===== config.mk =====
export PLATFORM = ihp-sg13g2
export DESIGN_NAME = countdown_timer
export DESIGN_NICKNAME = d
export VERILOG_FILES = /design/src/rtl/countdown_timer_pkg.sv /design/src/rtl/countdown_timer.sv
export SDC_FILE = /design/constraint.sdc
export NUM_CORES = 1
export LEC_CHECK = 0
export ABC_CLOCK_PERIOD_IN_PS = 1000
export BUFFER_PORTS_ARGS = -buffer_cell sg13g2_buf_4
export CAP_MARGIN = 40
export CELL_PAD_IN_SITES_DETAIL_PLACEMENT = 0
export CELL_PAD_IN_SITES_GLOBAL_PLACEMENT = 1
export CORE_AREA = 20 20 83 86
export CTS_CLUSTER_SIZE = 5
export DETAILED_ROUTE_END_ITERATION = 10
export DIE_AREA = 0 0 103 106
export PLACE_DENSITY = 0.6
export SLEW_MARGIN = 40
export SYNTH_ARGS = -nofsm -noshare
export SYNTH_HDL_FRONTEND = slang
export SYNTH_SLANG_ARGS = --single-unit

===== constraint.sdc =====
create_clock -name clk -period 1 [get_ports clk]
set_input_delay 0.1 -clock clk [delete_from_list [all_inputs] [get_ports clk]]
set_output_delay 0.1 -clock clk [all_outputs]
set_load 0.01 [all_outputs]

===== src/rtl/countdown_timer_pkg.sv =====
// Shared types and defaults for the loadable countdown timer.
package countdown_timer_pkg;

   localparam int DEFAULT_WIDTH = 8;

   typedef enum logic [1:0] {
      IDLE = 2'd0,
      RUN  = 2'd1
   } state_t;

endpackage : countdown_timer_pkg


===== src/rtl/countdown_timer.sv =====
// Loadable down-counter with a one-cycle expiry pulse; load is a valid/ready handshake.
// Optional macro COUNTDOWN_TIMER_AUTO_RELOAD_EN turns it into a periodic interval source.
//
// Handshake: a load is accepted on a rising edge where load_valid && load_ready;
// load_ready is high exactly in IDLE, and load_value is sampled only on that edge.
module countdown_timer
   import countdown_timer_pkg::*;
#(
   parameter int WIDTH = DEFAULT_WIDTH
) (
   input  logic             clk,
   input  logic             rst,
   input  logic             enable,
   input  logic             load_valid,
   input  logic [WIDTH-1:0] load_value,
   output logic             load_ready,
   input  logic             abort,
   output logic [WIDTH-1:0] count,
   output logic             busy,
   output logic             expired
);

   state_t           state_q, state_d;
   logic [WIDTH-1:0] count_q, count_d;
   logic             expired_q, expired_d;
   logic             load_fire;

`ifdef COUNTDOWN_TIMER_AUTO_RELOAD_EN
   logic [WIDTH-1:0] reload_q, reload_d;
`endif

   assign load_ready = (state_q == IDLE);
   assign busy       = (state_q == RUN);
   assign count      = count_q;
   assign expired    = expired_q;
   assign load_fire  = load_valid && load_ready;

   always_comb begin
      state_d   = state_q;
      count_d   = count_q;
      expired_d = 1'b0;
`ifdef COUNTDOWN_TIMER_AUTO_RELOAD_EN
      reload_d  = reload_q;
`endif
      case (state_q)
         IDLE: begin
            if (load_fire) begin
               count_d = load_value;
`ifdef COUNTDOWN_TIMER_AUTO_RELOAD_EN
               reload_d = load_value;
`endif
               // A zero load expires immediately without ever running.
               if (load_value == '0) begin
                  expired_d = 1'b1;
               end else begin
                  state_d = RUN;
               end
            end
         end
         RUN: begin
            if (abort) begin
               count_d = '0;
               state_d = IDLE;
            end else if (enable) begin
               if (count_q == WIDTH'(1)) begin
                  expired_d = 1'b1;
`ifdef COUNTDOWN_TIMER_AUTO_RELOAD_EN
                  count_d   = reload_q;
`else
                  count_d   = '0;
                  state_d   = IDLE;
`endif
               end else begin
                  count_d = count_q - WIDTH'(1);
               end
            end
         end
         default: begin
            state_d = IDLE;
            count_d = '0;
         end
      endcase
   end

   always_ff @(posedge clk or posedge rst) begin
      if (rst) begin
         state_q   <= IDLE;
         count_q   <= '0;
         expired_q <= 1'b0;
`ifdef COUNTDOWN_TIMER_AUTO_RELOAD_EN
         reload_q  <= '0;
`endif
      end else begin
         state_q   <= state_d;
         count_q   <= count_d;
         expired_q <= expired_d;
`ifdef COUNTDOWN_TIMER_AUTO_RELOAD_EN
         reload_q  <= reload_d;
`endif
      end
   end

endmodule : countdown_timer

Word-level counts from Yosys, hierarchy flattened
Cells that the tools add are included.
- logic and storage cells: 32
- input port bits: 13
- register bits after elaboration: 11
- reduce and logical (&&, ||, !) cells: 5
- add/subtract/negate cells: 1
- equal/unequal tests: 6
- multiplexer cells: 17
- operators by type and width (operator ; count):
    $mux 8 ; 4
    $pmux 8 s2 ; 1
    $mux 2 ; 5
    $eq 8x1->1 const B ; 1
    $logic_not 8->1 ; 1
    $sub 8x1->8 const B ; 1
    $mux 1 ; 5
    $pmux 2 s2 ; 1
    $reduce_and 4->1 ; 1
    $ne 3x2->1 const B ; 1
    $ne 3x3->1 const B ; 1
    $eq 2x1->1 const B ; 1
    $logic_not 2->1 ; 1
    $ne 2x1->1 const B ; 1
    $ne 2x2->1 const B ; 1
    $pmux 1 s2 ; 1
    $reduce_and 2->1 ; 1
    $logic_and 1x1->1 ; 1

Logic depth before layout (Yosys ltp)
Gate-level depths: netlist of run 1.
- depth after elaboration: 5
- depth in mapped cells: 5
- depth with buffers taken out: 4

Worst setup path after synthesis of run 1
OpenSTA, ideal clock, no wires.
- path type: reg-to-reg
- start: register state_q[0]
- end: register count_q[1], in the netlist count[1]
- clock period less this slack: 925 ps
- setup time: 128 ps
- arrival time: 797 ps
- stages on the path, launching flop included: 6
- slack: 75 ps
- cell sequence: dfrbpq_1 nand2b_2 o21ai_1 buf_8 o21ai_1 o21ai_1
- longest elaborated chain between the ends: 4
- elaborated cells between the ends (all ways): 7
- those cells by class: eq/ne (3); mux (1); reduce/logical (3)
- ends and longest elaborated chain (element ; RTL line ; text):
    start, declared ; countdown_timer.sv:23 ; state_t state_q, state_d;
    start signal, assigned ; countdown_timer.sv:94 ; state_q <= state_d;
    $logic_not 2->1 ; countdown_timer.sv:32, countdown_timer.sv:45 ;
    $logic_and 1x1->1 ; countdown_timer.sv:36 ; assign load_fire = load_valid && load_ready;
    $ne 2x1->1 (no source line) ; -- ;
    $reduce_and 2->1 (no source line) ; -- ;
    end signal, assigned ; countdown_timer.sv:95 ; count_q <= count_d;
    end, declared ; countdown_timer.sv:24 ; logic [WIDTH-1:0] count_q, count_d;
Several ways; a longest one is shown, not always the timed one.
A chain may end at the register's enable or synchronous reset.

Worst setup path after layout of run 1
- start: register count_q[2], in the netlist count[2]
- end: register count_q[7], in the netlist count[7]
- longest elaborated chain between the ends: 5
- elaborated cells between the ends (all ways): 6
- those cells by class: add/sub (1); eq/ne (1); mux (4)
- ends and longest elaborated chain (element ; RTL line ; text):
    $sub 8x1->8 or $eq 8x1->1 (tied branches) ; countdown_timer.sv:74, countdown_timer.sv:65 ;
    $mux 8 * ; countdown_timer.sv:65 ; if (count_q == WIDTH'(1)) begin
    $mux 8 * ; countdown_timer.sv:64 ; end else if (enable) begin
    $mux 8 * ; countdown_timer.sv:61 ; if (abort) begin
    $pmux 8 s2 * ; countdown_timer.sv:45 ; case (state_q)
Every way passes the cells marked *; elsewhere a longest branch is shown, timed or not. The select of a mux whose other input is x is not followed.

==> run_results.csv, run 1 <==
group,metric,value,unit
run_status,status,"finished, final reports clean",
sta,rsz0062_at_grt,"false",
logic_synthesis,yosys.area.top_type,"dfrbpq_1",
clock_network,cts_buffers,3,
global_route,grt_max_degree,9,
clock_network,post_cts.repair.setup_buffers,0,
floorplan,die_area,0.0109,mm2
final_layout,n_fill_cell,248,
clock_network,cts_sinks,10,
clock_network,path_clk_slew,70,ps
sta,fmax,1.12,GHz
logic_synthesis,synth_top_cell_area_share,0.439,
logic_synthesis,synth-seq-cells,10,
global_route,metal2_usage,0.100,
global_route,grt_usage,0.0401,
floorplan,row_count,16,
clock_network,root_buffer,"buf_2",
sta,slew_violations,0,
routing,final_antenna_net_count,0,
floorplan,coreArea,0.00377,mm2
sta,worst_pin_slew,247,ps
sta,fin_crit_sh,0.893,
final_layout,n_antenna_cell,0,
floorplan,die_h,106,um
global_route,grt_util_metal4,0,
floorplan,initial_core_util,0.296,
clock_network,cts_tree,"built",
placed_design,dp_hpwl,2510,um
routing,drt_wl_total,2990,um
worst_setup_path,end_kind,"flop",
floorplan,nWellTaps,0,
sta,drv_fanout,0,
final_layout,areaGrowthSynthToFinish,39.2,%
global_route,grt_pass1_wl,4650,um
logic_synthesis,netlist_top_cells_area,"dfrbpq_1 (44%), o21ai_1 (13%), a22oi_1 (5.8%)",
sta,setup_viol,0,
sta,tns,0,ps
clock_network,cts_hold_buffers,0,
sta,slew-limit-headroom,0.902,
final_layout,final_util,0.412,
global_route,grt_overflow,0,
logic_synthesis,synth.avg_cell_area,14.5,um2
logic_synthesis,synth_fp_nets,90,
clock_network,clockBufferDepth,2,
global_route,grt.busiest_layer,"Metal2",
logic_synthesis,ys_warn_count,1,
global_route,grt_pass1_vias,721,
clock_network,clkLatencyLatePin,170,ps
sta,skew,5.66,ps
worst_setup_path,critical_path_required,1050,ps
worst_setup_path,arrival,940,ps
logic_synthesis,synthFlopType,"dfrbpq_1",
min_path,hp-class,"in2reg",
placed_design,gp_congestion,0.510,
final_layout,nets,129,
routing,via_per_inst,5.95,
power_and_ir_drop,cellPowerDensity,865,mW/mm2
logic_synthesis,ys_seq_area_frac,0.439,
power_and_ir_drop,p_leak,0.147,uW
worst_setup_path,startpoint_type,"flop",
worst_setup_path,worstPathMaxFanout,7,
routing,drc,0,
job,max_cap_viol_count,0,
power_and_ir_drop,vdd_ir_drop_max,0.00369,V
routing,vias,678,
logic_synthesis,ys_types,21,
global_route,use_metal3,0.0652,
routing,dr.pass1.iters,4,
power_and_ir_drop,power,1340,uW
routing,wl_per_cell,26.3,um
floorplan,ios,24,
logic_synthesis,synthCells,77,
placed_design,numPortBuffers,23,
sta,hold_viol_final,0,
sta,period_needed,893,ps
clock_network,cts_max_level,1,
floorplan,dieWidth,103,um
logic_synthesis,synth_common_cells,"o21ai_1 (16), dfrbpq_1 (10), nor2_1 (8)",
final_layout,design_area,0.00155,mm2
logic_synthesis,yosysMostFrequentCell,"o21ai_1",
routing,drtIter0Drc,49,
worst_setup_path,crit_type,"reg2reg",
placed_design,placed_area,0.00152,mm2
logic_synthesis,synthesis.area,0.00112,mm2
final_layout,drive_above_1_share,0.289,
global_route,antenna_found_initial,0,
worst max-delay path, cell delays in order (launching register included):
cell      delay [ps]
dfrbpq_1         220
nor3_2           220
nand2_1          130
a21o_1           140
a22oi_1           70
worst paths after layout:
kind,cells after the start,start,slack (ps),endpoint
worst max-delay path,4,count[2],110,count[7]
worst min-delay path,3,load_value[4],120,count[4]
worst max register to register,4,count[2],110,count[7]
worst min register to register,2,count[7],340,count[7]
max in group asynchronous,3,rst,580,count[1]
min in group asynchronous,2,rst,220,count[7]
state kept, by name, summed over array words and instances, names as in the netlist:
signal / cells
count: 8
expired: 1
state_q: 1
cells in the final DEF (no fill, tap or decap), types with 3 or more instances in the layout:
master,synthesis,final
dfrbpq_1,10,9
buf_2,0,5
a21o_1,3,3
o21ai_1,16,16
inv_1,6,6
and2_1,3,3
nand2_1,5,5
buf_4,0,23
nor2_1,8,8
buf_1,0,10
a22oi_1,6,6
nor4_1,3,3
a21oi_1,5,5
final cells by class:
| cell class | count | area [um2] | area share |
|---|---|---|---|
| multi-input cells | 60 | 577 | 0.371 |
| flip-flops and latches | 10 | 492 | 0.317 |
| repair buffers | 35 | 425 | 0.273 |
| inverters | 6 | 32.7 | 0.0210 |
| clock buffers | 3 | 27.2 | 0.0175 |
power breakdown:
| group | switching (uW) | internal, uW |
|---|---|---|
| Combinational | 245 | 230 |
| Sequential | 50.6 | 667 |
| Clock | 91.1 | 60.0 |
through the flow:
step,worst slack [ps],hold WS (ps),std cells
2_1_floorplan,74.5,223,77
6_report,107,122,114
3_5_place_dp,74.2,307,111
5_1_grt,9.79,119,114
4_1_cts,60.8,128,114
3_3_place_gp,61.8,304,111
what timing repair did:
action                                  CTS  global route
endpoints found under the setup margin    0             5
hold endpoints to repair                  0             0
resized for setup                         0             3
kinds of logic after synthesis:
kind of cell	count (synthesis)	share of synthesized area
AOI/OAI and AO/OA	30	0.263
buffers and inverters	7	0.0504
DFF	10	0.439
and+or+nand+nor	30	0.247
routing by layer:
| metal | wire length [um] | vias to the layer above |
|---|---|---|
| Metal4 | 7 | 0 |
| Metal2 | 1630 | 314 |
| Metal1 | - | 360 |
| Metal3 | 1360 | 4 |
| Metal5 | 0 | - |
(Power assumes the default switching activity.)
==> inputs of run 2 (changes only) <==
--- a/config.mk
+++ b/config.mk
@@ -5,16 +5,17 @@
 export SDC_FILE = /design/constraint.sdc
 export NUM_CORES = 1
 export LEC_CHECK = 0
-export ABC_CLOCK_PERIOD_IN_PS = 1000
+export ABC_CLOCK_PERIOD_IN_PS = 800
 export BUFFER_PORTS_ARGS = -buffer_cell sg13g2_buf_4
 export CAP_MARGIN = 40
 export CELL_PAD_IN_SITES_DETAIL_PLACEMENT = 0
 export CELL_PAD_IN_SITES_GLOBAL_PLACEMENT = 1
 export CORE_AREA = 20 20 83 86
+export CTS_CLUSTER_DIAMETER = 60
 export CTS_CLUSTER_SIZE = 5
 export DETAILED_ROUTE_END_ITERATION = 10
 export DIE_AREA = 0 0 103 106
-export PLACE_DENSITY = 0.6
+export PLACE_DENSITY = 0.62
 export SLEW_MARGIN = 40
 export SYNTH_ARGS = -nofsm -noshare
 export SYNTH_HDL_FRONTEND = slang
==> constraint.sdc (replaced) <==
create_clock -name clk -period 0.8 [get_ports clk]
set_input_delay 0.08 -clock clk [delete_from_list [all_inputs] [get_ports clk]]
set_output_delay 0.08 -clock clk [all_outputs]
set_load 0.01 [all_outputs]
==> run 2 against run 1 <==
Compared with the run above:
- the flow now finishes with violations (setup timing)
- worst setup slack worse by 180 ps
- utilization grew 5.7 points
- power is 34% higher
- via count is 9.9% higher
- first-iteration DRC count down 45%
- non-clock buffer count up 22
- critical path depth increased by 1
- worst hold slack worse by 20 ps
- wire length up 3.1%
- sequential share of layout area fell by 3.6 points
==> run_results.csv, run 2 (synthesis results as in run 1) <==
group,metric,value,unit
worst_setup_path,r2r_cells,5,
clock_network,root_buffer,"buf_2",
worst_setup_path,path_depth,5,
power_and_ir_drop,switchingPower,513,uW
routing,drc,0,
routing,via_per_inst,5.44,
sta,worst_pin_slew,221,ps
final_layout,drive_above_1_share,0.321,
sta,hold_viol_final,0,
sta,fin_crit_sh,1.09,
placed_design,numPortBuffers,23,
power_and_ir_drop,p_clk_frac,0.113,
worst_setup_path,worstPathMaxFanout,2,
routing,drtIter0Drc,27,
power_and_ir_drop,cellPowerDensity,1020,mW/mm2
final_layout,n_fill_cell,245,
worst_setup_path,arrival,920,ps
clock_network,clockBufferDepth,2,
worst_setup_path,startpoint_type,"flop",
floorplan,initial_core_util,0.296,
global_route,antenna_found_initial,0,
power_and_ir_drop,combPwrFrac,0.390,
power_and_ir_drop,pwr-share-seq,0.497,
worst_setup_path,crit_family,"simple AND/OR/NAND/NOR gates",
power_and_ir_drop,vdd_ir_drop_max,0.0123,V
global_route,grt_util_metal4,0,
run_status,violations,"setup timing",
clock_network,cts_max_level,1,
sta,period_needed,875,ps
floorplan,nWellTaps,0,
final_layout,n_antenna_cell,0,
final_layout,largest_register_ffs,8,
routing,final_antenna_net_count,0,
routing,wl_per_cell,22.5,um
clock_network,cts_tree,"built",
worst_setup_path,critical_path_required,850,ps
floorplan,ios,24,
final_layout,final_common_cell,"buf_1",
floorplan,die_area,0.0109,mm2
final_layout,multi_input_comb_area,595,um2
sta,tns,-407,ps
power_and_ir_drop,p_sw_frac,0.284,
floorplan,coreArea,0.00377,mm2
placed_design,dp_cells,125,
worst_setup_path,cp_cell_sequence,"nor4_2 -> buf_2 -> nand4_1 -> nor2_1 -> a21o_1",
power_and_ir_drop,power.internal,1290,uW
sta,slew-limit-headroom,0.912,
final_layout,register_area,495,um2
worst_setup_path,end_kind,"flop",
sta,fmax,1.14,GHz
routing,dr.pass1.iters,4,
worst_setup_path,crit_type,"reg2reg",
global_route,grt_pass1_wl,4750,um
global_route,grt_max_degree,8,
floorplan,row_count,16,
routing,drt_wl_total,3090,um
global_route,use_metal3,0.0662,
run_status,status,"finished, violations left",
clock_network,path_clk_slew,70,ps
sta,whs,102,ps
routing,wl_metal4,27,um
global_route,grt.busiest_layer,"Metal2",
final_layout,fin_cells,137,
worst_setup_path,cp_slowest_cell,"dfrbpq_2",
clock_network,cts_sinks,10,
sta,slew_violations,0,
clock_network,cts_buffers,3,
floorplan,die_h,106,um
placed_design,gp_congestion,0.493,
floorplan,dieWidth,103,um
worst_setup_path,worstPathBufferInverterCount,1,
final_layout,nets,151,
sta,drv_fanout,0,
worst_setup_path,max_stage_delay,200,ps
final_layout,final_util,0.468,
clock_network,clkLatencyLatePin,170,ps
job,max_cap_viol_count,0,
power_and_ir_drop,p_leak,0.135,uW
placed_design,dp_hpwl,2530,um
global_route,metal2_usage,0.0993,
power_and_ir_drop,power,1800,uW
final_layout,areaGrowthSynthToFinish,58.4,%
routing,vias,745,
sta,rsz0062_at_grt,"true",
global_route,grt_pass1_vias,771,
final_layout,final_cell_mix,"buf_1 (27), buf_4 (23), o21ai_1 (16), buf_2 (10), nor2_1 (8)",
sta,skew,12.5,ps
routing,metal3_length,1420,um
global_route,grt_overflow,0,
sta,setup_viol,9,
sta,setup_slack,-74.8,ps
global_route,grt_usage,0.0402,
routing,wl_metal2,1640,um
min_path,holdPathStages,3,
min_path,hp-class,"in2reg",
run 2: timing repair:
item / in CTS / in global routing
endpoints found under the setup margin: 10 / 10
hold buffers: 0 / 0
resized for setup: 8 / 3
endpoints found under the hold margin: 0 / 0
setup buffers: 8 / 2
pin swaps: 7 / 5
run 2: per-stage QoR:
step	worst slack, ps	cell area, um2
after global placement	-137	1640
after global routing	-166	1770
after CTS	-90.6	1760
after floorplan	-60.8	1120
final	-74.8	1770
after detailed placement	-116	1640
run 2: layout make-up:
class                   instances  area share
clock buffers                   4      0.0195
flip-flops and latches         10       0.280
inverters                       6      0.0185
multi-input cells              60       0.337
repair buffers                 57       0.345
run 2: tightest hold or removal path, delay by kind of cell:
family,cells,cell delay (ps)
buffers and inverters,1,60
and+or+nand+nor,2,110
run 2: worst paths after layout:
kind / from / endpoint / slack [ps]
max in group asynchronous: rst / count[2] / 410
worst max register to register: count[5] / expired / -70
worst max-delay path: count[5] / expired / -70
worst min-delay path: load_value[4] / count[4] / 100
worst min register to register: count[7] / count[7] / 340
min in group asynchronous: rst / state_q[0] / 290
run 2: layer usage:
metal	vias to the layer above	part of all wire
Metal4	0	0.0088
Metal2	336	0.53
Metal3	6	0.46
Metal1	403	-
Metal5	-	0
run 2: power groups by stage:
stage | clock (uW) | combinational [uW] | sequential [uW]
after floorplan | 0 | 238 | 946
after global placement | 0 | 660 | 896
after detailed placement | 0 | 659 | 899
after CTS | 214 | 707 | 897
after global routing | 230 | 774 | 906
final | 204 | 704 | 896
==> inputs of run 3 (changes only) <==
--- a/config.mk
+++ b/config.mk
@@ -16,6 +16,7 @@
 export DETAILED_ROUTE_END_ITERATION = 10
 export DIE_AREA = 0 0 103 106
 export PLACE_DENSITY = 0.62
+export SETUP_SLACK_MARGIN = 0.1
 export SLEW_MARGIN = 40
 export SYNTH_ARGS = -nofsm -noshare
 export SYNTH_HDL_FRONTEND = slang
==> run 3 against run 2 <==
Compared with the run above:
- the flow still finishes with violations (setup timing)
- count of clock-buffer cells in the layout stayed put
- maximum frequency up 1.1%
- design area grew 4.1%
- clock skew decreased by 7.9 ps
- global-route usage increased by 0.16 points
- flip-flop and latch count is the same
- first-iteration DRC count increased by 15%
- via count shrank 3.8%
- die area stayed put
- largest power group unchanged
==> run_results.csv, run 3 (synthesis results as in run 1) <==
group,metric,value,unit
global_route,grt_pass1_wl,4880,um
clock_network,path_clk_slew,70,ps
worst_setup_path,cp_cell_sequence,"or2_1 -> o21ai_1 -> buf_2 -> buf_2 -> a21o_1 -> a22oi_1",
floorplan,coreArea,0.00377,mm2
floorplan,nWellTaps,0,
final_layout,n_antenna_cell,0,
placed_design,placed_area,0.00165,mm2
clock_network,cts_tree,"built",
worst_setup_path,r2r-start,"state_q[0]",
final_layout,design_area,0.00184,mm2
sta,slew-limit-headroom,0.914,
sta,drv_fanout,0,
clock_network,cts_sinks,10,
sta,slew_violations,0,
worst_setup_path,path_depth,6,
placed_design,dp_cells,123,
final_layout,largest_register_ffs,8,
power_and_ir_drop,combPwrFrac,0.415,
final_layout,drive_above_1_share,0.421,
power_and_ir_drop,pwr-share-seq,0.478,
power_and_ir_drop,p_clk_frac,0.107,
worst_setup_path,end_kind,"flop",
worst_setup_path,arrival,900,ps
min_path,hp-class,"in2reg",
worst_setup_path,max_stage_delay,230,ps
floorplan,die_h,106,um
worst_setup_path,crit_family,"flip-flops",
clock_network,root_buffer,"buf_2",
worst_setup_path,r2r_cells,6,
sta,skew,4.59,ps
power_and_ir_drop,vdd_ir_drop_max,0.00883,V
min_path,hold_path_startpoint,"load_valid",
floorplan,dieWidth,103,um
worst_setup_path,worstPathMaxFanout,6,
power_and_ir_drop,power,1910,uW
sta,fmax,1.16,GHz
clock_network,cts_max_level,1,
sta,worst_pin_slew,217,ps
routing,drc,0,
final_layout,final_common_cell,"buf_4",
placed_design,numPortBuffers,23,
power_and_ir_drop,cellPowerDensity,1040,mW/mm2
job,max_cap_viol_count,0,
clock_network,cts_buffers,3,
sta,rsz0062_at_grt,"true",
final_layout,fin_cells,133,
routing,vias,717,
worst_setup_path,critical_path_required,840,ps
sta,fin_crit_sh,1.08,
worst_setup_path,crit_type,"reg2reg",
routing,wl_per_cell,23.2,um
global_route,grt_pass1_vias,798,
sta,setup_slack,-65.2,ps
sta,whs,108,ps
routing,dr.pass1.iters,4,
routing,drt_wl_total,3090,um
clock_network,clockBufferDepth,2,
sta,setup_viol,9,
placed_design,pre_cts_ws,-84.6,ps
worst_setup_path,critPathLaunch,"state_q[0]",
floorplan,die_area,0.0109,mm2
worst_setup_path,startpoint_type,"flop",
final_layout,final_cell_mix,"buf_4 (23), o21ai_1 (16), buf_1 (15), buf_2 (13), nor2_1 (7)",
power_and_ir_drop,p_leak,0.134,uW
clock_network,clkLatencyLatePin,160,ps
power_and_ir_drop,power.internal,1380,uW
power_and_ir_drop,switchingPower,530,uW
placed_design,dp_hpwl,2530,um
final_layout,nets,147,
final_layout,areaGrowthSynthToFinish,64.9,%
run_status,status,"finished, violations left",
placed_design,gp_congestion,0.507,
worst_setup_path,rrSetupSlack,-70,ps
floorplan,ios,24,
routing,final_antenna_net_count,0,
global_route,grt_usage,0.0418,
global_route,grt_overflow,0,
run_status,violations,"setup timing",
worst_setup_path,crit_top_cell,"buf_2",
min_path,holdPathStages,2,
routing,via_per_inst,5.39,
worst_setup_path,worstPathBufferInverterCount,2,
routing,drtIter0Drc,31,
worst_setup_path,cp_slowest_cell,"dfrbpq_2",
power_and_ir_drop,p_sw_frac,0.278,
global_route,antenna_found_initial,0,
floorplan,row_count,16,
sta,hold_viol_final,0,
sta,period_needed,865,ps
global_route,grt_max_degree,8,
floorplan,initial_core_util,0.296,
run 3: cell count changes in the layout (fill, tap and decap cells not counted), sizes merged:
cell  change
buf       -4
run 3: through the flow:
stage / utilization / setup TNS [ps]
2_1_floorplan: - / -306
3_3_place_gp: 0.438 / -769
3_5_place_dp: 0.438 / -641
4_1_cts: 0.464 / -250
5_1_grt: 0.488 / -1070
6_report: 0.488 / -323
run 3: what timing repair did:
item	4_1_cts	5_1_grt
endpoints found under the setup margin	13	16
hold endpoints to repair	0	0
resized for setup	11	11
pin swaps	9	4
hold buffers	0	0
setup buffers	3	3
run 3: metal layers:
layer | up-vias | GRT usage | routed length (um)
Metal5 | - | 0 | 0
Metal4 | 0 | 0 | 17
Metal3 | 8 | 0.0685 | 1410
Metal2 | 313 | 0.104 | 1660
Metal1 | 396 | - | -
run 3: cell type report:
type / instances / area (um2)
fillers: 237 / 1930
repair buffers: 53 / 668
multi-input cells: 60 / 606
flip-flops and latches: 10 / 499
clock buffers: 4 / 34.5
inverters: 6 / 32.7
run 3: worst paths after layout:
path,endpoint
max,count[6]
min in group asynchronous,expired
max in group asynchronous,count[3]
min,expired
max reg2reg,count[6]
min reg2reg,count[7]
run 3: power by group through the flow:
stage                     Clock (uW)  Sequential (uW)  Combinational, uW
final                            203              912                791
after CTS                        212              908                726
after global routing             236              922                865
after detailed placement           0              917                682
after floorplan                    0              958                242
after global placement             0              910                685
